**src/rtl/router_dest_fifo.sv**
```systemverilog
// rtl/router_dest_fifo.sv - packet-aware output buffer for one router destination port
module router_dest_fifo #(
  parameter int DATA_W  = 8,
  parameter int DEPTH   = 16,
  parameter int LEN_LSB = 2,
  parameter int TIMEOUT = 30
) (
  input  logic              clock,
  input  logic              reset,
  input  logic              write_enb,
  input  logic              lfd_state,
  input  logic [DATA_W-1:0] data_in,
  input  logic              read_enb,
  output logic [DATA_W-1:0] data_out,
  output logic              vld_out,
  output logic              full,
  output logic              empty,
  output logic              pkt_done,
  output logic              timeout_drop
);

  localparam int PW     = $clog2(DEPTH);
  localparam int LEN_W  = DATA_W - LEN_LSB;
  localparam int CNT_W  = LEN_W + 2;
  localparam int IDLE_W = $clog2(TIMEOUT) + 1;

  localparam logic [PW:0]       PTR_ONE  = 1;
  localparam logic [CNT_W-1:0]  CNT_ONE  = 1;
  localparam logic [IDLE_W-1:0] IDLE_ONE = 1;
  localparam logic [IDLE_W-1:0] IDLE_MAX = IDLE_W'(TIMEOUT - 1);

  // Each entry carries the header tag above the data byte.
  logic [DATA_W:0]     mem_q [DEPTH];

  logic [PW:0]         wr_ptr_q, wr_ptr_d;
  logic [PW:0]         rd_ptr_q, rd_ptr_d;
  logic [CNT_W-1:0]    byte_cnt_q, byte_cnt_d;
  logic [IDLE_W-1:0]   idle_cnt_q, idle_cnt_d;
  logic [DATA_W-1:0]   data_out_q, data_out_d;
  logic                pkt_done_q, pkt_done_d;
  logic                timeout_drop_q, timeout_drop_d;

  logic                do_wr;
  logic                do_rd;
  logic                idle;
  logic                flush;
  logic [DATA_W:0]     rd_word;
  logic [LEN_W-1:0]    rd_len;

  // Status flags come straight from the registered pointers.
  assign empty   = (wr_ptr_q == rd_ptr_q);
  assign full    = (wr_ptr_q[PW] != rd_ptr_q[PW]) && (wr_ptr_q[PW-1:0] == rd_ptr_q[PW-1:0]);
  assign vld_out = !empty;

  // The destination is idle when data waits and nobody asks for it.
  assign idle    = vld_out && !read_enb;
  assign flush   = idle && (idle_cnt_q == IDLE_MAX);

  // A flush discards everything, so a write in the same cycle is lost too.
  assign do_wr   = write_enb && !full && !flush;
  assign do_rd   = read_enb && !empty;

  assign rd_word = mem_q[rd_ptr_q[PW-1:0]];
  assign rd_len  = rd_word[DATA_W-1:LEN_LSB];

  // Next-state for pointers, packet tracking, idle timer and registered outputs.
  always_comb begin
    wr_ptr_d       = wr_ptr_q;
    rd_ptr_d       = rd_ptr_q;
    byte_cnt_d     = byte_cnt_q;
    idle_cnt_d     = idle_cnt_q;
    data_out_d     = data_out_q;
    pkt_done_d     = 1'b0;
    timeout_drop_d = 1'b0;
    if (flush) begin
      wr_ptr_d       = '0;
      rd_ptr_d       = '0;
      byte_cnt_d     = '0;
      idle_cnt_d     = '0;
      data_out_d     = '0;
      timeout_drop_d = 1'b1;
    end else begin
      if (do_wr) begin
        wr_ptr_d = wr_ptr_q + PTR_ONE;
      end
      if (do_rd) begin
        rd_ptr_d   = rd_ptr_q + PTR_ONE;
        data_out_d = rd_word[DATA_W-1:0];
        if (rd_word[DATA_W]) begin
          // Header: count payload plus the trailing parity byte.
          byte_cnt_d = {2'b00, rd_len} + CNT_ONE;
        end else if (byte_cnt_q != '0) begin
          byte_cnt_d = byte_cnt_q - CNT_ONE;
          pkt_done_d = (byte_cnt_q == CNT_ONE);
        end
      end
      idle_cnt_d = idle ? (idle_cnt_q + IDLE_ONE) : '0;
    end
  end

  // Control and output registers with synchronous reset.
  always_ff @(posedge clock) begin
    if (reset) begin
      wr_ptr_q       <= '0;
      rd_ptr_q       <= '0;
      byte_cnt_q     <= '0;
      idle_cnt_q     <= '0;
      data_out_q     <= '0;
      pkt_done_q     <= 1'b0;
      timeout_drop_q <= 1'b0;
    end else begin
      wr_ptr_q       <= wr_ptr_d;
      rd_ptr_q       <= rd_ptr_d;
      byte_cnt_q     <= byte_cnt_d;
      idle_cnt_q     <= idle_cnt_d;
      data_out_q     <= data_out_d;
      pkt_done_q     <= pkt_done_d;
      timeout_drop_q <= timeout_drop_d;
    end
  end

  // Storage array; contents need no reset since the pointers define validity.
  always_ff @(posedge clock) begin
    if (!reset && do_wr) begin
      mem_q[wr_ptr_q[PW-1:0]] <= {lfd_state, data_in};
    end
  end

  assign data_out     = data_out_q;
  assign pkt_done     = pkt_done_q;
  assign timeout_drop = timeout_drop_q;

endmodule

```
**config.mk**
```make
export PLATFORM = asap7
export DESIGN_NAME = router_dest_fifo
export DESIGN_NICKNAME = d
export VERILOG_FILES = /design/src/rtl/router_dest_fifo.sv
export SDC_FILE = /design/constraint.sdc
export NUM_CORES = 1
export LEC_CHECK = 0
export ABC_AREA = 0
export BUFFER_PORTS_ARGS = -buffer_cell BUFx2_ASAP7_75t_R
export CORE_UTILIZATION = 62
export CORNER = WC
export CTS_CLUSTER_SIZE = 30
export DETAILED_ROUTE_END_ITERATION = 12
export PLACE_DENSITY = 0.81
export SYNTH_ARGS = -nofsm -noshare
export SYNTH_HDL_FRONTEND = slang
export SYNTH_SLANG_ARGS = --single-unit
```
**constraint.sdc**
```tcl
# times in ps, capacitances in fF
create_clock -name clock -period 619 [get_ports clock]
set_input_delay 92.85 -clock clock [delete_from_list [all_inputs] [get_ports clock]]
set_output_delay 92.85 -clock clock [all_outputs]
set_load 2 [all_outputs]
```
**asap7_excerpts/config.mk**
```make
# From asap7/config.mk (excerpt)
# The design's config.mk overrides what is set with ?=.
export DONT_USE_CELLS          = *x1p*_ASAP7* *xp*_ASAP7*
export DONT_USE_CELLS          += SDF* ICG*
export PLACE_DENSITY ?= 0.60
export MIN_ROUTING_LAYER       ?= M2
export MIN_CLK_ROUTING_LAYER   ?= M4
export MAX_ROUTING_LAYER       ?= M7
```
**asap7_excerpts/tech.lef**
```lef
# From asap7/lef/asap7_tech_1x_201209.lef (excerpt)
LAYER M1
  TYPE ROUTING ;
  DIRECTION VERTICAL ;
  PITCH 0.036 ;
  WIDTH 0.018 ;
END M1
LAYER M2
  TYPE ROUTING ;
  DIRECTION HORIZONTAL ;
  WIDTH 0.018 ;
  PITCH 0.045 0.036 ;
END M2
LAYER M3
  TYPE ROUTING ;
  DIRECTION VERTICAL ;
  PITCH 0.036 ;
  WIDTH 0.018 ;
END M3
LAYER M4
  TYPE ROUTING ;
  DIRECTION HORIZONTAL ;
  PITCH 0.048 ;
  WIDTH 0.024 ;
END M4
LAYER M5
  TYPE ROUTING ;
  DIRECTION VERTICAL ;
  PITCH 0.048 ;
  WIDTH 0.024 ;
END M5
LAYER M6
  TYPE ROUTING ;
  DIRECTION HORIZONTAL ;
  PITCH 0.064 ;
  WIDTH 0.032 ;
END M6
LAYER M7
  TYPE ROUTING ;
  DIRECTION VERTICAL ;
  PITCH 0.064 ;
  WIDTH 0.032 ;
  TYPE ROUTING ;
  DIRECTION VERTICAL ;
END M7
# From asap7/lef/asap7sc7p5t_28_R_1x_220121a.lef (excerpt)
SITE asap7sc7p5t
  CLASS CORE ;
  SIZE 0.054 BY 0.270 ;
END asap7sc7p5t
```
**asap7_excerpts/setRC.tcl**
```tcl
# From asap7/setRC.tcl (excerpt)
# kohm/um and fF/um, for estimates until the routed wires are extracted.
set_layer_rc -layer M2 -resistance 4.62311E-02 -capacitance 1.84542E-01
set_layer_rc -layer M3 -resistance 3.63251E-02 -capacitance 1.53955E-01
set_layer_rc -layer M4 -resistance 2.03083E-02 -capacitance 1.89434E-01
set_layer_rc -layer M5 -resistance 1.93005E-02 -capacitance 1.71593E-01
set_layer_rc -layer M6 -resistance 1.18619E-02 -capacitance 1.76146E-01
set_layer_rc -layer M7 -resistance 1.25311E-02 -capacitance 1.47030E-01
set_wire_rc -signal -resistance 3.23151E-02 -capacitance 1.73323E-01
set_wire_rc -clock -resistance 5.13971E-02 -capacitance 1.44549E-01
```
**asap7_excerpts/cells.lib**
```liberty
/* An excerpt, not the whole library; the values are those that the flow read. It holds, for a
   selection of cell families, the type with the most instances after synthesis of run 1. Some cells
   of the worst setup path after synthesis of run 1 are included. Some of that path's arcs have
   their delay table, in full. Of an arc's conditions, only those that set its delay on the path are
   kept. The other tables are samples, cut to their first index points. Units and nominal
   conditions, the same in each file, are given once. Other cells, attributes and tables are
   omitted. */
/* asap7/lib/NLDM/asap7sc7p5t_AO_RVT_SS_nldm_211120.lib.gz */
library (asap7sc7p5t_AO_RVT_SS_nldm_211120) {
  delay_model : table_lookup;
  capacitive_load_unit (1,ff);
  leakage_power_unit : "1pW";
  time_unit : "1ps";
  voltage_unit : "1V";
  nom_temperature : 100;
  nom_voltage : 0.63;
  operating_conditions (PVT_0P63V_100C) {
    process : 1;
    temperature : 100;
    voltage : 0.63;
  }
  cell (AO21x1_ASAP7_75t_R) {
    area : 0.08748;
    leakage_power () {
      value : 1595.57;
    }
    pin (Y) {
      direction : output;
      function : "(A1 * A2) + (B)";
    }
    pin (A1) {
      direction : input;
      capacitance : 0.514506;
    }
    pin (A2) {
      direction : input;
      capacitance : 0.528252;
    }
    pin (B) {
      direction : input;
      capacitance : 0.529141;
    }
  }
}
/* asap7/lib/NLDM/asap7sc7p5t_INVBUF_RVT_SS_nldm_220122.lib.gz */
library (asap7sc7p5t_INVBUF_RVT_SS_nldm_211120) {
  lu_table_template (delay_template_7x7_x1) {
    variable_1 : input_net_transition;
    variable_2 : total_output_net_capacitance;
  }
  cell (BUFx6f_ASAP7_75t_R) {
    area : 0.1458;
    pin (Y) {
      direction : output;
      function : "A";
      timing () {
        related_pin : "A";
        timing_sense : positive_unate;
        timing_type : combinational;
        cell_fall (delay_template_7x7_x1) {
          index_1 ("5, 10, 20, 40, 80, 160, 320");
          index_2 ("2.88, 5.76, 11.52, 23.04, 46.08, 92.16, 184.32");
          values ( \
            "23.4347, 26.8166, 32.4494, 42.4492, 61.4884, 99.0754, 174.014", \
            "25.3251, 28.6431, 34.2268, 44.2316, 63.2571, 100.827, 175.808", \
            "28.8082, 32.1925, 37.8381, 47.8333, 66.8814, 104.484, 179.415", \
            "35.6888, 39.0962, 44.7122, 54.6717, 73.7153, 111.175, 186.126", \
            "45.8207, 49.4843, 55.4354, 65.6246, 84.6795, 122.125, 197.015", \
            "59.1864, 63.2342, 69.599, 80.1976, 99.4632, 136.81, 211.456", \
            "76.2117, 80.7925, 87.8708, 99.0524, 118.571, 156.154, 230.7" \
          );
        }
      }
    }
    pin (A) {
      direction : input;
      capacitance : 1.11924;
    }
  }
}
/* asap7/lib/NLDM/asap7sc7p5t_SEQ_RVT_SS_nldm_220123.lib */
library (asap7sc7p5t_SEQ_RVT_SS_nldm_220123) {
  power_lut_template (passive_power_template_7x1) {
    variable_1 : input_transition_time;
  }
  cell (DFFHQNx1_ASAP7_75t_R) {
    area : 0.2916;
    leakage_power () {
      value : 3148.24;
    }
    pin (QN) {
      direction : output;
      function : "IQN";
    }
    pin (CLK) {
      direction : input;
      capacitance : 0.446638;
      internal_power () {
        when : "(!D * !QN)";
        fall_power (passive_power_template_7x1) {
          index_1 ("5, 10, 20");
          values ( \
            "0.451302, 0.449199, 0.445102" \
          );
        }
      }
    }
    pin (D) {
      direction : input;
      capacitance : 0.524726;
    }
    ff (IQN,IQNN) {
      clocked_on : "CLK";
      next_state : "!D";
    }
  }
}
/* asap7/lib/NLDM/asap7sc7p5t_SIMPLE_RVT_SS_nldm_211120.lib.gz */
library (asap7sc7p5t_SIMPLE_RVT_SS_nldm_211120) {
  lu_table_template (delay_template_7x7_x1) {
    variable_1 : input_net_transition;
    variable_2 : total_output_net_capacitance;
  }
  cell (NOR2x1_ASAP7_75t_R) {
    area : 0.08748;
    leakage_power () {
      value : 1352.53;
    }
    pin (Y) {
      direction : output;
      function : "(!A * !B)";
    }
    pin (A) {
      direction : input;
      capacitance : 0.940205;
    }
    pin (B) {
      direction : input;
      capacitance : 0.955654;
    }
  }
  cell (OR2x6_ASAP7_75t_R) {
    area : 0.17496;
    pin (Y) {
      direction : output;
      function : "(A) + (B)";
      timing () {
        related_pin : "A";
        timing_sense : positive_unate;
        timing_type : combinational;
        cell_rise (delay_template_7x7_x1) {
          index_1 ("5, 10, 20, 40, 80, 160, 320");
          index_2 ("2.88, 5.76, 11.52, 23.04, 46.08, 92.16, 184.32");
          values ( \
            "26.9431, 31.0062, 38.1319, 51.1028, 76.217, 125.913, 225.138", \
            "28.5534, 32.7274, 39.8465, 52.8502, 77.9302, 127.673, 226.917", \
            "32.3384, 36.4932, 43.6135, 56.6105, 81.6933, 131.503, 230.734", \
            "39.6048, 43.7347, 50.7626, 63.61, 88.6895, 138.425, 237.645", \
            "51.3959, 55.7269, 62.9268, 75.9771, 100.954, 150.595, 249.839", \
            "67.8696, 72.581, 80.1114, 93.3835, 118.484, 168.088, 267.188", \
            "90.5411, 95.9954, 104.232, 117.921, 143.027, 192.604, 291.848" \
          );
        }
      }
    }
    pin (A) {
      direction : input;
      capacitance : 0.949366;
    }
    pin (B) {
      direction : input;
      capacitance : 0.935059;
    }
  }
  cell (XNOR2x1_ASAP7_75t_R) {
    area : 0.17496;
    pin (Y) {
      direction : output;
      function : "(A * B) + (!A * !B)";
      timing () {
        related_pin : "A";
        timing_sense : positive_unate;
        timing_type : combinational;
        when : "B";
        cell_rise (delay_template_7x7_x1) {
          index_1 ("5, 10, 20, 40, 80, 160, 320");
          index_2 ("0.72, 1.44, 2.88, 5.76, 11.52, 23.04, 46.08");
          values ( \
            "27.4193, 30.7231, 36.1383, 45.9, 64.5585, 101.346, 174.965", \
            "28.8131, 32.0402, 37.6537, 47.4327, 66.0312, 102.878, 176.54", \
            "32.1483, 35.2564, 40.7383, 50.6525, 69.3017, 106.168, 179.838", \
            "38.2781, 41.4944, 47.0468, 56.9055, 75.4783, 112.361, 185.984", \
            "47.9621, 51.3256, 56.9706, 66.975, 85.8475, 122.771, 196.371", \
            "61.6321, 65.2387, 71.038, 81.2848, 100.094, 137.213, 210.16", \
            "80.435, 84.5151, 90.9375, 101.409, 120.377, 157.571, 231.316" \
          );
        }
      }
    }
    pin (A) {
      direction : input;
      capacitance : 1.3931;
    }
    pin (B) {
      direction : input;
      capacitance : 1.40192;
    }
  }
}
```
# Use of the excerpt's cells after synthesis of run 1
# cell_type n area_um2
set synth_cell_usage {}
lappend synth_cell_usage {DFFHQNx1 182 53.071}
lappend synth_cell_usage {AO21x1 125 10.935}
lappend synth_cell_usage {NOR2x1 122 10.673}
lappend synth_cell_usage {BUFx6f 17 2.479}
lappend synth_cell_usage {XNOR2x1 2 0.350}
lappend synth_cell_usage {OR2x6 1 0.175}
lappend synth_cell_usage {{types not in the excerpt (32)} 544 51.336}
lappend synth_cell_usage {total 993 129.018}

# Worst setup path after synthesis of run 1, arc by arc
# No wires, ideal clock.
dict set report synth_launch {
  kind {register to register}
  launch_clk_at_ps 0.0
}
# cell_type pins edges in_slew_ps fanout output_load_fF cell_delay_ps t_out_ps
set synth_arcs {}
lappend synth_arcs {DFFHQNx1 {CLK -> QN} {rise -> rise} 0.0 5 4.34 97.9 97.9}
lappend synth_arcs {XNOR2x1 {A -> Y} {rise -> rise} 78.3 1 0.89 48.3 146.2}
lappend synth_arcs {AND5x2 {B -> Y} {rise -> rise} 38.8 7 6.39 77.5 223.8}
lappend synth_arcs {OR2x6 {A -> Y} {rise -> rise} 59.3 2 2.40 44.6 268.4}
lappend synth_arcs {NAND2x2 {B -> Y} {rise -> fall} 16.2 9 7.01 25.4 293.8}
lappend synth_arcs {OR5x1 {E -> Y} {fall -> fall} 41.4 1 1.12 80.9 374.6}
lappend synth_arcs {BUFx6f {A -> Y} {fall -> fall} 30.6 9 9.57 39.6 414.2}
lappend synth_arcs {BUFx12f {A -> Y} {fall -> fall} 23.5 10 6.79 30.9 445.1}
lappend synth_arcs {NAND2x2 {B -> Y} {fall -> rise} 13.8 1 0.53 12.5 457.6}
lappend synth_arcs {OA21x2 {B -> Y} {rise -> rise} 24.2 1 0.52 32.6 490.2}
dict set report synth_path_end {
  arrival_time_ps 490.2
  required_ps 590.7
  path_slack_ps 100.5
}

==> tab_implementation.tex, run 1 <==
\begin{tabular}{lr}
\hline
Metric & Value \\
\hline
\multicolumn{2}{l}{\textbf{Setup path}} \\
Kind of cell adding the most delay to the critical path & simple AND/OR/NAND/NOR gates \\
Arrival time at the worst endpoint & 658 ps \\
Setup crit start & rd\_ptr\_q[0] \\
Type of the worst setup path & reg -> reg \\
Critical path's slowest cell & DFFHQNx1 \\
Worst R2R Start & rd\_ptr\_q[0] \\
Highest cell delay on the worst timing path & $\sim$120 ps \\
Category of the worst setup path launch point & flop \\
Critical path required time & 722 ps \\
Element type at the critical path end & flop \\
Maximum net fanout on the critical path & 18 \\
List of cells traversed by the critical path & XNOR2x1 -> AND5x2 -> OR2x6 -> NAND2x2 -> OR5x1 -> BUFx3 -> NAND2x1 -> OA21x2 \\
Crit path buf inv count & 1 \\
\multicolumn{2}{l}{\textbf{Yosys}} \\
Complex-gate fraction of the synthesized area & 22.0\% \\
Warning count from the yosys run & 1 \\
Xor/xnor cell area share of the yosys netlist & 2.51\% \\
Register bit total from synthesis & roughly 180 \\
Area leader, netlist & DFFHQNx1 \\
Total nets after synthesis & 1,006 \\
Number of cells produced by synthesis & 993 \\
Seq/Total Area, Yosys & 41.1\% \\
Fraction of the mapped netlist area in adder cells & 0\% \\
Dominant combinational cell family by area after synthesis & simple AND/OR/NAND/NOR gates \\
Synth Area per Inst & 0.130 µm² \\
Leading register cell type out of synthesis & DFFHQNx1 \\
Dominant cells by area after synthesis & DFFHQNx1 (41\%), AO21x1 (8.5\%), NOR2x1 (8.3\%) \\
Area share of the largest cell type after synthesis & 41.1\% \\
Post-Synthesis Cell Area & 129 µm² \\
Distinct cells, synth & 38 \\
Async SR Flop Fraction & 0\% \\
Simple logic cell fraction of the synthesized area & roughly a quarter \\
\multicolumn{2}{l}{\textbf{Layout}} \\
Layout Utilization & approximately 64\% \\
Leading cell type in the layout, fill and taps excluded & DFFHQNx1 \\
Non-filler cells, final & 1,093 \\
Total of fill cells in the finished design & around 1,000 \\
Layout Area Growth over Synthesis & 2.66\% \\
Register area & 53.1 µm² \\
Net total in the final layout & 988 \\
Fraction of layout cells with a size suffix above 1 & 27.4\% \\
Commonest cells after routing, fill and taps aside & DFFHQNx1 (180), AO21x1 (125), NOR2x1 (122) \\
N\_diodes & 0 \\
Area of the multi-input gates & 61.7 µm² \\
\multicolumn{2}{l}{\textbf{Clock network}} \\
Root Buffer & BUFx4 \\
Clock Path Buffers & 2 \\
Sink count of the clock tree & 182 \\
Number of hold buffers added after CTS & 0 \\
Clock tree from TritonCTS & done \\
Buffer count from post-CTS setup fixing & 0 \\
CTS H-tree lvls & 4 \\
CTS clock-pin slew for the worst setup and hold paths & $\sim$26 ps \\
Number of clock buffers inserted by TritonCTS & 17 \\
Resize count post-CTS & 0 \\
Clock latency of the later-clocked register in the worst-skew pair & 126 ps \\
\multicolumn{2}{l}{\textbf{GRT}} \\
Vias in the first global route & 7,091 \\
First-pass GRT wire length & 3450 µm \\
Maximum number of pins on one net before global-route repair & 60 \\
Overall track demand over capacity in global routing & 10.1\% \\
Global route overflow & 0 \\
\multicolumn{2}{l}{\textbf{Place}} \\
Worst slack at placement & 70.7 ps \\
Count of buffers from port buffering & 25 \\
RD Place Congestion & approximately 0.57 \\
Count of placed standard cells including taps & 1,062 \\
DP Wirelength & 1450 µm \\
\multicolumn{2}{l}{\textbf{Timing}} \\
Worst Skew & 8.50 ps \\
Slew Limit Fails & 0 \\
Number of setup violations in the final report & 0 \\
Relative slew margins & 53.7\% \\
Transition at the pin with the smallest max-transition slack & approximately 150 ps \\
Worst Setup Slack, final & 64.4 ps \\
Final critical-path required period & roughly 550 ps \\
Ratio of final minimum period to clock period & 89.6\% \\
Unrepaired setup endpoints after global routing & no \\
Setup Total Neg Slack & 0 ps \\
Fin. Hold Viols & 0 \\
Achievable clock frequency & 1800 MHz \\
\multicolumn{2}{l}{\textbf{Drt}} \\
Via Count & 8,129 \\
Initial DRT Pass Iterations & 4 \\
Drt initial violations & 189 \\
Residual antenna-violating net count after detailed routing & 0 \\
Number of remaining DRC errors & 0 \\
Vias per cell & 7.44 \\
Aggregate routed wire length & between 2000 and 2500 µm \\
Post-detailed-route wirelength per cell & about 2 µm \\
\multicolumn{2}{l}{\textbf{Power}} \\
Power density of the placed cells & 5740 nW/µm² \\
Maximum resistive drop on vdd & roughly 2200 µV \\
Total Power Consumption & 761 µW \\
Leakage power summed over all cells & 1.61 µW \\
\multicolumn{2}{l}{\textbf{Die}} \\
Initial Utilization & a little over three fifths \\
Boundary pin count & 26 \\
Placeable core region & 206 µm² \\
Die area & $\sim$270 µm² \\
\# rows & 53 \\
Die boundary height & 16.4 µm \\
Horiz. Die Dim & 16.4 µm \\
\multicolumn{2}{l}{\textbf{Run status}} \\
Result of the run & finished clean \\
\multicolumn{2}{l}{\textbf{Min path}} \\
Hold Crit Start & reset \\
Worst min path class & in -> reg \\
\multicolumn{2}{l}{\textbf{Run}} \\
Total of max-cap violations & 0 \\
\hline
\end{tabular}
[worst paths after layout]
path / to / slack (ps) / cells past startpoint
max: mem_q[3][1] / 64 / 8
min: timeout_drop / 27 / 3
max reg2reg: mem_q[3][1] / 64 / 8
min reg2reg: byte_cnt_q[7] / 88 / 1
[tightest hold or removal path, delay by kind of cell]
family	cells	cell delay, ps
AND/OR/NAND/NOR	1	39
buffers and inverters	2	42
[final cells by class]
class	count	share of cell area, %
clock buffer	22	3.42
clock inverter	9	1.18
inverter	101	3.34
multi-input combinational	624	46.6
sequential	182	40.1
tap	106	2.33
timing repair buffer	49	3.06
[flip-flops by register name (all words and copies together), names as in the netlist, named ones only]
signal and cells:
idle_cnt_q 6, data_out 8, byte_cnt_q 8, rd_ptr_q 5
mem_q 144, pkt_done 1, timeout_drop 1, wr_ptr_q 5
[per-layer routing]
layer,track usage [%],routed length (µm),share of wire (%)
M2,24.6,894,41
M3,20.0,1060,48
M4,2.63,206,9.4
M5,1.92,26,1.2
M6,0,2,0.091
M7,0,0,0
[power by group]
group          switching (µW)  internal, µW  leakage, µW
Sequential               24.7           324        0.575
Clock                     106           127        0.110
Combinational            76.3           101        0.924
Total                     206           553         1.61
[synth_stat cells (all sizes together), types with 3 or more instances]
library cell and instances:
AND2 21, AND3 28, AND4 7, AND5 6, AO21 127, AOI21 3
BUF 86, DFFHQN 182, INV 101, NAND2 118, NOR2 122, OA21 34
OA211 84, OA33 14, OR2 6, OR3 15, OR4 5, OR5 4
XNOR2 10, XOR2 10
[metrics by stage]
| stage | hold slack (ps) | cell area [µm²] |
|---|---|---|
| 3_3_place_gp | 84.2 | 126 |
| 4_1_cts | 24.7 | 132 |
| 3_5_place_dp | 85.1 | 126 |
| 5_1_grt | 23.0 | 132 |
| 2_1_floorplan | 79.6 | 129 |
| 6_report | 26.6 | 132 |
[cell families after synthesis]
family                    after synthesis
xor gates and xnor gates               20
buffers and inverters                 187
DFF                                   182
AOI/OAI and AO/OA                     272
and+or+nand+nor                       332
No activity file was read; power rests on OpenSTA's default activity.
==> run 2, diff against run 1 <==
--- a/config.mk
+++ b/config.mk
@@ -5,12 +5,13 @@
 export SDC_FILE = /design/constraint.sdc
 export NUM_CORES = 1
 export LEC_CHECK = 0
-export ABC_AREA = 0
+export ABC_AREA = 1
 export BUFFER_PORTS_ARGS = -buffer_cell BUFx2_ASAP7_75t_R
 export CORE_UTILIZATION = 62
 export CORNER = WC
 export CTS_CLUSTER_SIZE = 30
 export DETAILED_ROUTE_END_ITERATION = 12
+export GPL_TIMING_DRIVEN = 0
 export PLACE_DENSITY = 0.81
 export SYNTH_ARGS = -nofsm -noshare
 export SYNTH_HDL_FRONTEND = slang
==> tab_implementation.tex, run 2 <==
\begin{tabular}{lr}
\hline
Metric & Value \\
\hline
\multicolumn{2}{l}{\textbf{Run status}} \\
Result of the run & finished clean \\
\multicolumn{2}{l}{\textbf{Clock network}} \\
Number of clock buffers inserted by TritonCTS & 17 \\
Sink count of the clock tree & between 150 and 200 \\
Buffer count from post-CTS setup fixing & 0 \\
Clock tree from TritonCTS & done \\
Root Buffer & BUFx4 \\
CTS H-tree lvls & 4 \\
Clock Path Buffers & 2 \\
Clock latency of the later-clocked register in the worst-skew pair & 130 ps \\
CTS clock-pin slew for the worst setup and hold paths & 29 ps \\
\multicolumn{2}{l}{\textbf{GRT}} \\
Overall track demand over capacity in global routing & 11.6\% \\
Maximum number of pins on one net before global-route repair & 20 \\
Vias in the first global route & slightly below 8,000 \\
First-pass GRT wire length & $\sim$3900 µm \\
Global route overflow & 0 \\
\multicolumn{2}{l}{\textbf{Yosys}} \\
Cell types with the highest counts after synthesis & AO21x1 (222), DFFHQNx1 (182), NOR2x1 (157), AOI21x1 (77), INVx1 (69) \\
Total nets after synthesis & 1,023 \\
Seq/Total Area, Yosys & 41.2\% \\
Post-Synthesis Cell Area & about 130 µm² \\
Register bit total from synthesis & 182 \\
Dominant cells by area after synthesis & DFFHQNx1 (41\%), AO21x1 (15\%), NOR2x1 (11\%) \\
Warning count from the yosys run & 1 \\
Area leader, netlist & DFFHQNx1 \\
Async SR Flop Fraction & 0\% \\
Synth Area per Inst & $\sim$0.13 µm² \\
Distinct cells, synth & 29 \\
Area share of the largest cell type after synthesis & 41.2\% \\
Leading register cell type out of synthesis & DFFHQNx1 \\
Dominant cell by count in the synthesized netlist & AO21x1 \\
Number of cells produced by synthesis & 1,010 \\
\multicolumn{2}{l}{\textbf{Power}} \\
Maximum resistive drop on vdd & roughly 2500 µV \\
Power density of the placed cells & 5480 nW/µm² \\
Leakage power summed over all cells & 1.73 µW \\
\multicolumn{2}{l}{\textbf{Timing}} \\
Relative slew margins & 43.9\% \\
Achievable clock frequency & 1660 MHz \\
Final critical-path required period & 601 ps \\
Slew Limit Fails & 0 \\
Worst Skew & 10.5 ps \\
Ratio of final minimum period to clock period & 97.1\% \\
Fin. Hold Viols & 0 \\
Number of setup violations in the final report & 0 \\
Setup Total Neg Slack & 0 ps \\
Transition at the pin with the smallest max-transition slack & 180 ps \\
Unrepaired setup endpoints after global routing & no \\
\multicolumn{2}{l}{\textbf{Drt}} \\
Wire length on M3 & 1320 µm \\
Drt initial violations & 154 \\
Initial DRT Pass Iterations & 4 \\
Number of remaining DRC errors & 0 \\
Vias per cell & approximately 7.5 \\
Aggregate routed wire length & 2520 µm \\
Post-detailed-route wirelength per cell & 2.15 µm \\
Amount of wire on M4 after detailed routing & 211 µm \\
Via Count & 8,750 \\
Residual antenna-violating net count after detailed routing & 0 \\
M2 Wirelength & 967 µm \\
\multicolumn{2}{l}{\textbf{Layout}} \\
Total of fill cells in the finished design & 1,067 \\
Layout Area Growth over Synthesis & 9.16\% \\
Leading cell type in the layout, fill and taps excluded & AO21x1 \\
N\_diodes & 0 \\
Register area & between 50 and 60 µm² \\
Net total in the final layout & 1,068 \\
Area of the multi-input gates & about 67 µm² \\
Cell area after layout & 141 µm² \\
Max FFs per register & $\sim$140 \\
Fraction of layout cells with a size suffix above 1 & a little over a fifth \\
Commonest cells after routing, fill and taps aside & AO21x1 (222), DFFHQNx1 (182), NOR2x1 (157) \\
\multicolumn{2}{l}{\textbf{Run}} \\
Total of max-cap violations & 0 \\
\multicolumn{2}{l}{\textbf{Setup path}} \\
Maximum net fanout on the critical path & 10 \\
Type of the worst setup path & reg -> reg \\
Element type at the critical path end & flop \\
Critical path required time & 723 ps \\
Category of the worst setup path launch point & flop \\
Arrival time at the worst endpoint & 706 ps \\
\multicolumn{2}{l}{\textbf{Min path}} \\
Worst min path class & in -> reg \\
\multicolumn{2}{l}{\textbf{Die}} \\
Placeable core region & 206 µm² \\
\# rows & 53 \\
Boundary pin count & 26 \\
Die area & between 200 and 300 µm² \\
Initial Utilization & 62.7\% \\
Die boundary height & 16.4 µm \\
Horiz. Die Dim & about 16 µm \\
\multicolumn{2}{l}{\textbf{Place}} \\
RD Place Congestion & 0.594 \\
Count of buffers from port buffering & 25 \\
Post-Place Cell Area & 134 µm² \\
DP Wirelength & 1840 µm \\
\hline
\end{tabular}
run 2: changes by cell type in the layout (fill, tap and decap cells not counted), sizes merged, moves of 31 or more:
| cell | change |
|---|---|
| AO21 | +106 |
| AOI21 | +74 |
| INV | -31 |
| BUF | +36 |
| NAND2 | -56 |
| OA211 | -81 |
| NOR2 | +50 |
run 2: worst max-delay path, stage by stage, from the launching register on:
cell and delay (ps):
DFFHQNx1 111, INVx1 31, BUFx2 59, BUFx2 73, AOI21x1 29, AOI21x1 23, AOI21x1 22, NAND2x1 35
NAND2x1 39, NAND2x1 42, NOR2x1 30, AOI21x1 31, NAND2x1 27, AOI21x1 20
run 2: stage by stage:
step	worst slack [ps]	hold WS [ps]	power [µW]	std cells	utilization, %
2_1_floorplan	81.5	88.2	523	1010	-
3_3_place_gp	3.83	96.3	549	1141	65.0
3_5_place_dp	5.92	95.8	551	1141	65.0
4_1_cts	16.5	8.26	770	1174	68.4
5_1_grt	4.35	3.20	789	1174	68.4
6_report	17.9	8.01	771	1174	68.4
run 2: cell families (layout without fill, tap and decap cells):
kind of cell,Yosys count,count (layout),synth area share [%]
flops,182,182,41.2
buf+inv,133,191,6.78
compound gates,379,379,28.8
simple gates,306,306,21.9
xor+xnor,10,10,1.26
run 2: layer usage:
layer | track usage [%] | vias up | part of all wire (%)
M1 | - | 3433 | -
M2 | 26.7 | 4816 | 38
M3 | 24.9 | 465 | 52
M4 | 2.81 | 36 | 8.4
M5 | 1.42 | 0 | 1.0
M6 | 0 | 0 | 0
M7 | 0 | - | 0
run 2: what timing repair did:
item	CTS	global route
setup endpoints to repair	1	2
hold buffers	1	0
endpoints found under the hold margin	1	0
resized for setup	1	1
run 2: power by group:
part | switching, µW | leakage [µW] | internal, µW
clock network | 121 | 0.104 | 106
logic | 99.6 | 1.05 | 91.4
registers | 25.3 | 0.573 | 326
run 2: path summary, 6_finish.rpt:
kind                 from       endpoint  slack, ps  depth (start not counted)
max                  flop  byte_cnt_q[4]         18                         13
min            data_in[4]    mem_q[3][4]          8                          2
max reg2reg          flop  byte_cnt_q[4]         18                         13
min reg2reg  mem_q[15][0]   mem_q[15][0]         97                          2
run 2: cell type report:
class / count / area share [%]
inverter: 70 / 2.19
multi-input combinational: 695 / 47.6
sequential: 182 / 37.8
tap: 106 / 2.20
timing repair buffer: 26 / 1.35
clock buffer: 18 / 2.45
buffer: 63 / 4.04
clock inverter: 14 / 2.38
==> run 3, diff against run 2 <==
--- a/config.mk
+++ b/config.mk
@@ -7,11 +7,13 @@
 export LEC_CHECK = 0
 export ABC_AREA = 1
 export BUFFER_PORTS_ARGS = -buffer_cell BUFx2_ASAP7_75t_R
+export CAP_MARGIN = 20
 export CORE_UTILIZATION = 62
 export CORNER = WC
 export CTS_CLUSTER_SIZE = 30
 export DETAILED_ROUTE_END_ITERATION = 12
 export GPL_TIMING_DRIVEN = 0
+export MAX_ROUTING_LAYER = M5
 export PLACE_DENSITY = 0.81
 export SYNTH_ARGS = -nofsm -noshare
 export SYNTH_HDL_FRONTEND = slang
==> tab_implementation.tex, run 3 (synthesis results as in run 2) <==
\begin{tabular}{lr}
\hline
Metric & Value \\
\hline
\multicolumn{2}{l}{\textbf{Run status}} \\
Result of the run & finished clean \\
\multicolumn{2}{l}{\textbf{Drt}} \\
M2 Wirelength & 974 µm \\
Vias per cell & $\sim$7.4 \\
Number of remaining DRC errors & 0 \\
Drt initial violations & 157 \\
Aggregate routed wire length & between 2000 and 3000 µm \\
Post-detailed-route wirelength per cell & 2.15 µm \\
Wire length on M3 & between 1000 and 1500 µm \\
Initial DRT Pass Iterations & 4 \\
Residual antenna-violating net count after detailed routing & 0 \\
Via Count & 8,734 \\
Amount of wire on M4 after detailed routing & about 210 µm \\
\multicolumn{2}{l}{\textbf{Power}} \\
Power density of the placed cells & $\sim$5500 nW/µm² \\
Maximum resistive drop on vdd & 2540 µV \\
Total Power Consumption & 771 µW \\
Leakage power summed over all cells & 1.73 µW \\
\multicolumn{2}{l}{\textbf{Timing}} \\
Unrepaired setup endpoints after global routing & no \\
Worst Skew & 9.97 ps \\
Relative slew margins & 45.0\% \\
Achievable clock frequency & approximately 1700 MHz \\
Fin. Hold Viols & 0 \\
Number of setup violations in the final report & 0 \\
Final critical-path required period & 599 ps \\
Worst Setup Slack, final & 20.1 ps \\
Slew Limit Fails & 0 \\
Ratio of final minimum period to clock period & 96.8\% \\
Setup Total Neg Slack & 0 ps \\
Transition at the pin with the smallest max-transition slack & 176 ps \\
Tightest hold margin & 8.35 ps \\
\multicolumn{2}{l}{\textbf{Layout}} \\
Layout Area Growth over Synthesis & 9.16\% \\
Leading cell type in the layout, fill and taps excluded & AO21x1 \\
Net total in the final layout & 1,068 \\
Total of fill cells in the finished design & 1,067 \\
Non-filler cells, final & 1,174 \\
Fraction of layout cells with a size suffix above 1 & a little over a fifth \\
Max FFs per register & 144 \\
Area of the multi-input gates & 67.0 µm² \\
Commonest cells after routing, fill and taps aside & AO21x1 (222), DFFHQNx1 (182), NOR2x1 (157) \\
N\_diodes & 0 \\
Register area & roughly 53 µm² \\
\multicolumn{2}{l}{\textbf{Die}} \\
Initial Utilization & 62.7\% \\
Placeable core region & 206 µm² \\
Die boundary height & around 16 µm \\
Horiz. Die Dim & 16.4 µm \\
Boundary pin count & 26 \\
\# rows & 53 \\
Die area & 269 µm² \\
\multicolumn{2}{l}{\textbf{GRT}} \\
Global route overflow & 0 \\
Maximum number of pins on one net before global-route repair & 20 \\
M2 layer usage reported by global route & 26.9\% \\
Fraction of M4 tracks used by global routing & between 2 and 3\% \\
M3 global-route usage & 25.0\% \\
First-pass GRT wire length & just under 4000 µm \\
Most used routing layer in global routing & M2 \\
Overall track demand over capacity in global routing & 15.1\% \\
Vias in the first global route & $\sim$7,700 \\
\multicolumn{2}{l}{\textbf{Clock network}} \\
Number of clock buffers inserted by TritonCTS & 17 \\
Sink count of the clock tree & about 180 \\
Clock Path Buffers & 2 \\
Root Buffer & BUFx4 \\
CTS clock-pin slew for the worst setup and hold paths & roughly 29 ps \\
Clock tree from TritonCTS & done \\
Buffer count from post-CTS setup fixing & 0 \\
Clock latency of the later-clocked register in the worst-skew pair & 129 ps \\
CTS H-tree lvls & 4 \\
\multicolumn{2}{l}{\textbf{Setup path}} \\
Critical path required time & 723 ps \\
Crit path buf inv count & 5 \\
Critical path's slowest cell & DFFHQNx1 \\
Highest cell delay on the worst timing path & between 90 and 100 ps \\
List of cells traversed by the critical path & INVx1 -> BUFx3 -> BUFx3 -> BUFx3 -> AOI21x1 -> OAI21x1 -> NAND2x1 -> NAND2x1 -> INVx1 -> AOI21x1 -> NAND2x1 -> AOI21x1 \\
Maximum net fanout on the critical path & 10 \\
Category of the worst setup path launch point & flop \\
Type of the worst setup path & reg -> reg \\
Kind of cell adding the most delay to the critical path & buffers and inverters \\
Element type at the critical path end & flop \\
Arrival time at the worst endpoint & 703 ps \\
\multicolumn{2}{l}{\textbf{Place}} \\
RD Place Congestion & 0.658 \\
DP Wirelength & about 1800 µm \\
Count of buffers from port buffering & 25 \\
Count of placed standard cells including taps & 1,141 \\
Worst slack at placement & 5.82 ps \\
\multicolumn{2}{l}{\textbf{Run}} \\
Total of max-cap violations & 0 \\
\multicolumn{2}{l}{\textbf{Min path}} \\
Worst min path class & in -> reg \\
\hline
\end{tabular}
-- run 3: cell counts in the layout (fill, tap and decap cells not counted) --
Identical to the previous run, type by type.
-- run 3: what timing repair did --
item                       CTS  global route
cloned                       0             0
gates resized for setup      1             1
hold endpoints to repair     1             0
hold buffers                 1             0
setup endpoints to repair    1             2
-- run 3: area by class of cell --
class / count / share of cell area [%]
Timing Repair Buffer: 26 / 1.35
Clock inverter: 14 / 2.38
Buffer: 63 / 4.04
Sequential cell: 182 / 37.8
Clock buffer: 18 / 2.45
Multi-Input combinational cell: 695 / 47.6
Inverter: 70 / 2.19
Tap cell: 106 / 2.20
-- run 3: worst paths after layout --
| check | slack, ps | cells past startpoint | endpoint | startpoint |
|---|---|---|---|---|
| hold / removal | 8 | 2 | mem_q[2][5] | data_in[5] |
| setup / recovery | 20 | 12 | byte_cnt_q[4] | flop |
| hold reg to reg | 97 | 2 | mem_q[15][0] | mem_q[15][0] |
| setup reg to reg | 20 | 12 | byte_cnt_q[4] | flop |
-- run 3: per-layer routing --
| metal | part of all wire (%) | up-vias |
|---|---|---|
| M6 | 0 | 0 |
| M1 | - | 3433 |
| M3 | 52 | 422 |
| M4 | 8.2 | 30 |
| M7 | 0 | - |
| M2 | 39 | 4849 |
| M5 | 0.91 | 0 |
-- run 3: power by group --
| part | switching [µW] | total, µW | internal [µW] |
|---|---|---|---|
| clock | 121 | 227 | 106 |
| sequential | 25.3 | 351 | 326 |
| combinational | 99.8 | 192 | 91.4 |
| total | 246 | 771 | 523 |
-- run 3: stage by stage --
| stage | area, µm² | utilization, % |
|---|---|---|
| 2_1_floorplan | 129 | - |
| 3_5_place_dp | 134 | 65.0 |
| 3_3_place_gp | 134 | 65.0 |
| 5_1_grt | 141 | 68.4 |
| 4_1_cts | 141 | 68.4 |
| 6_report | 141 | 68.4 |
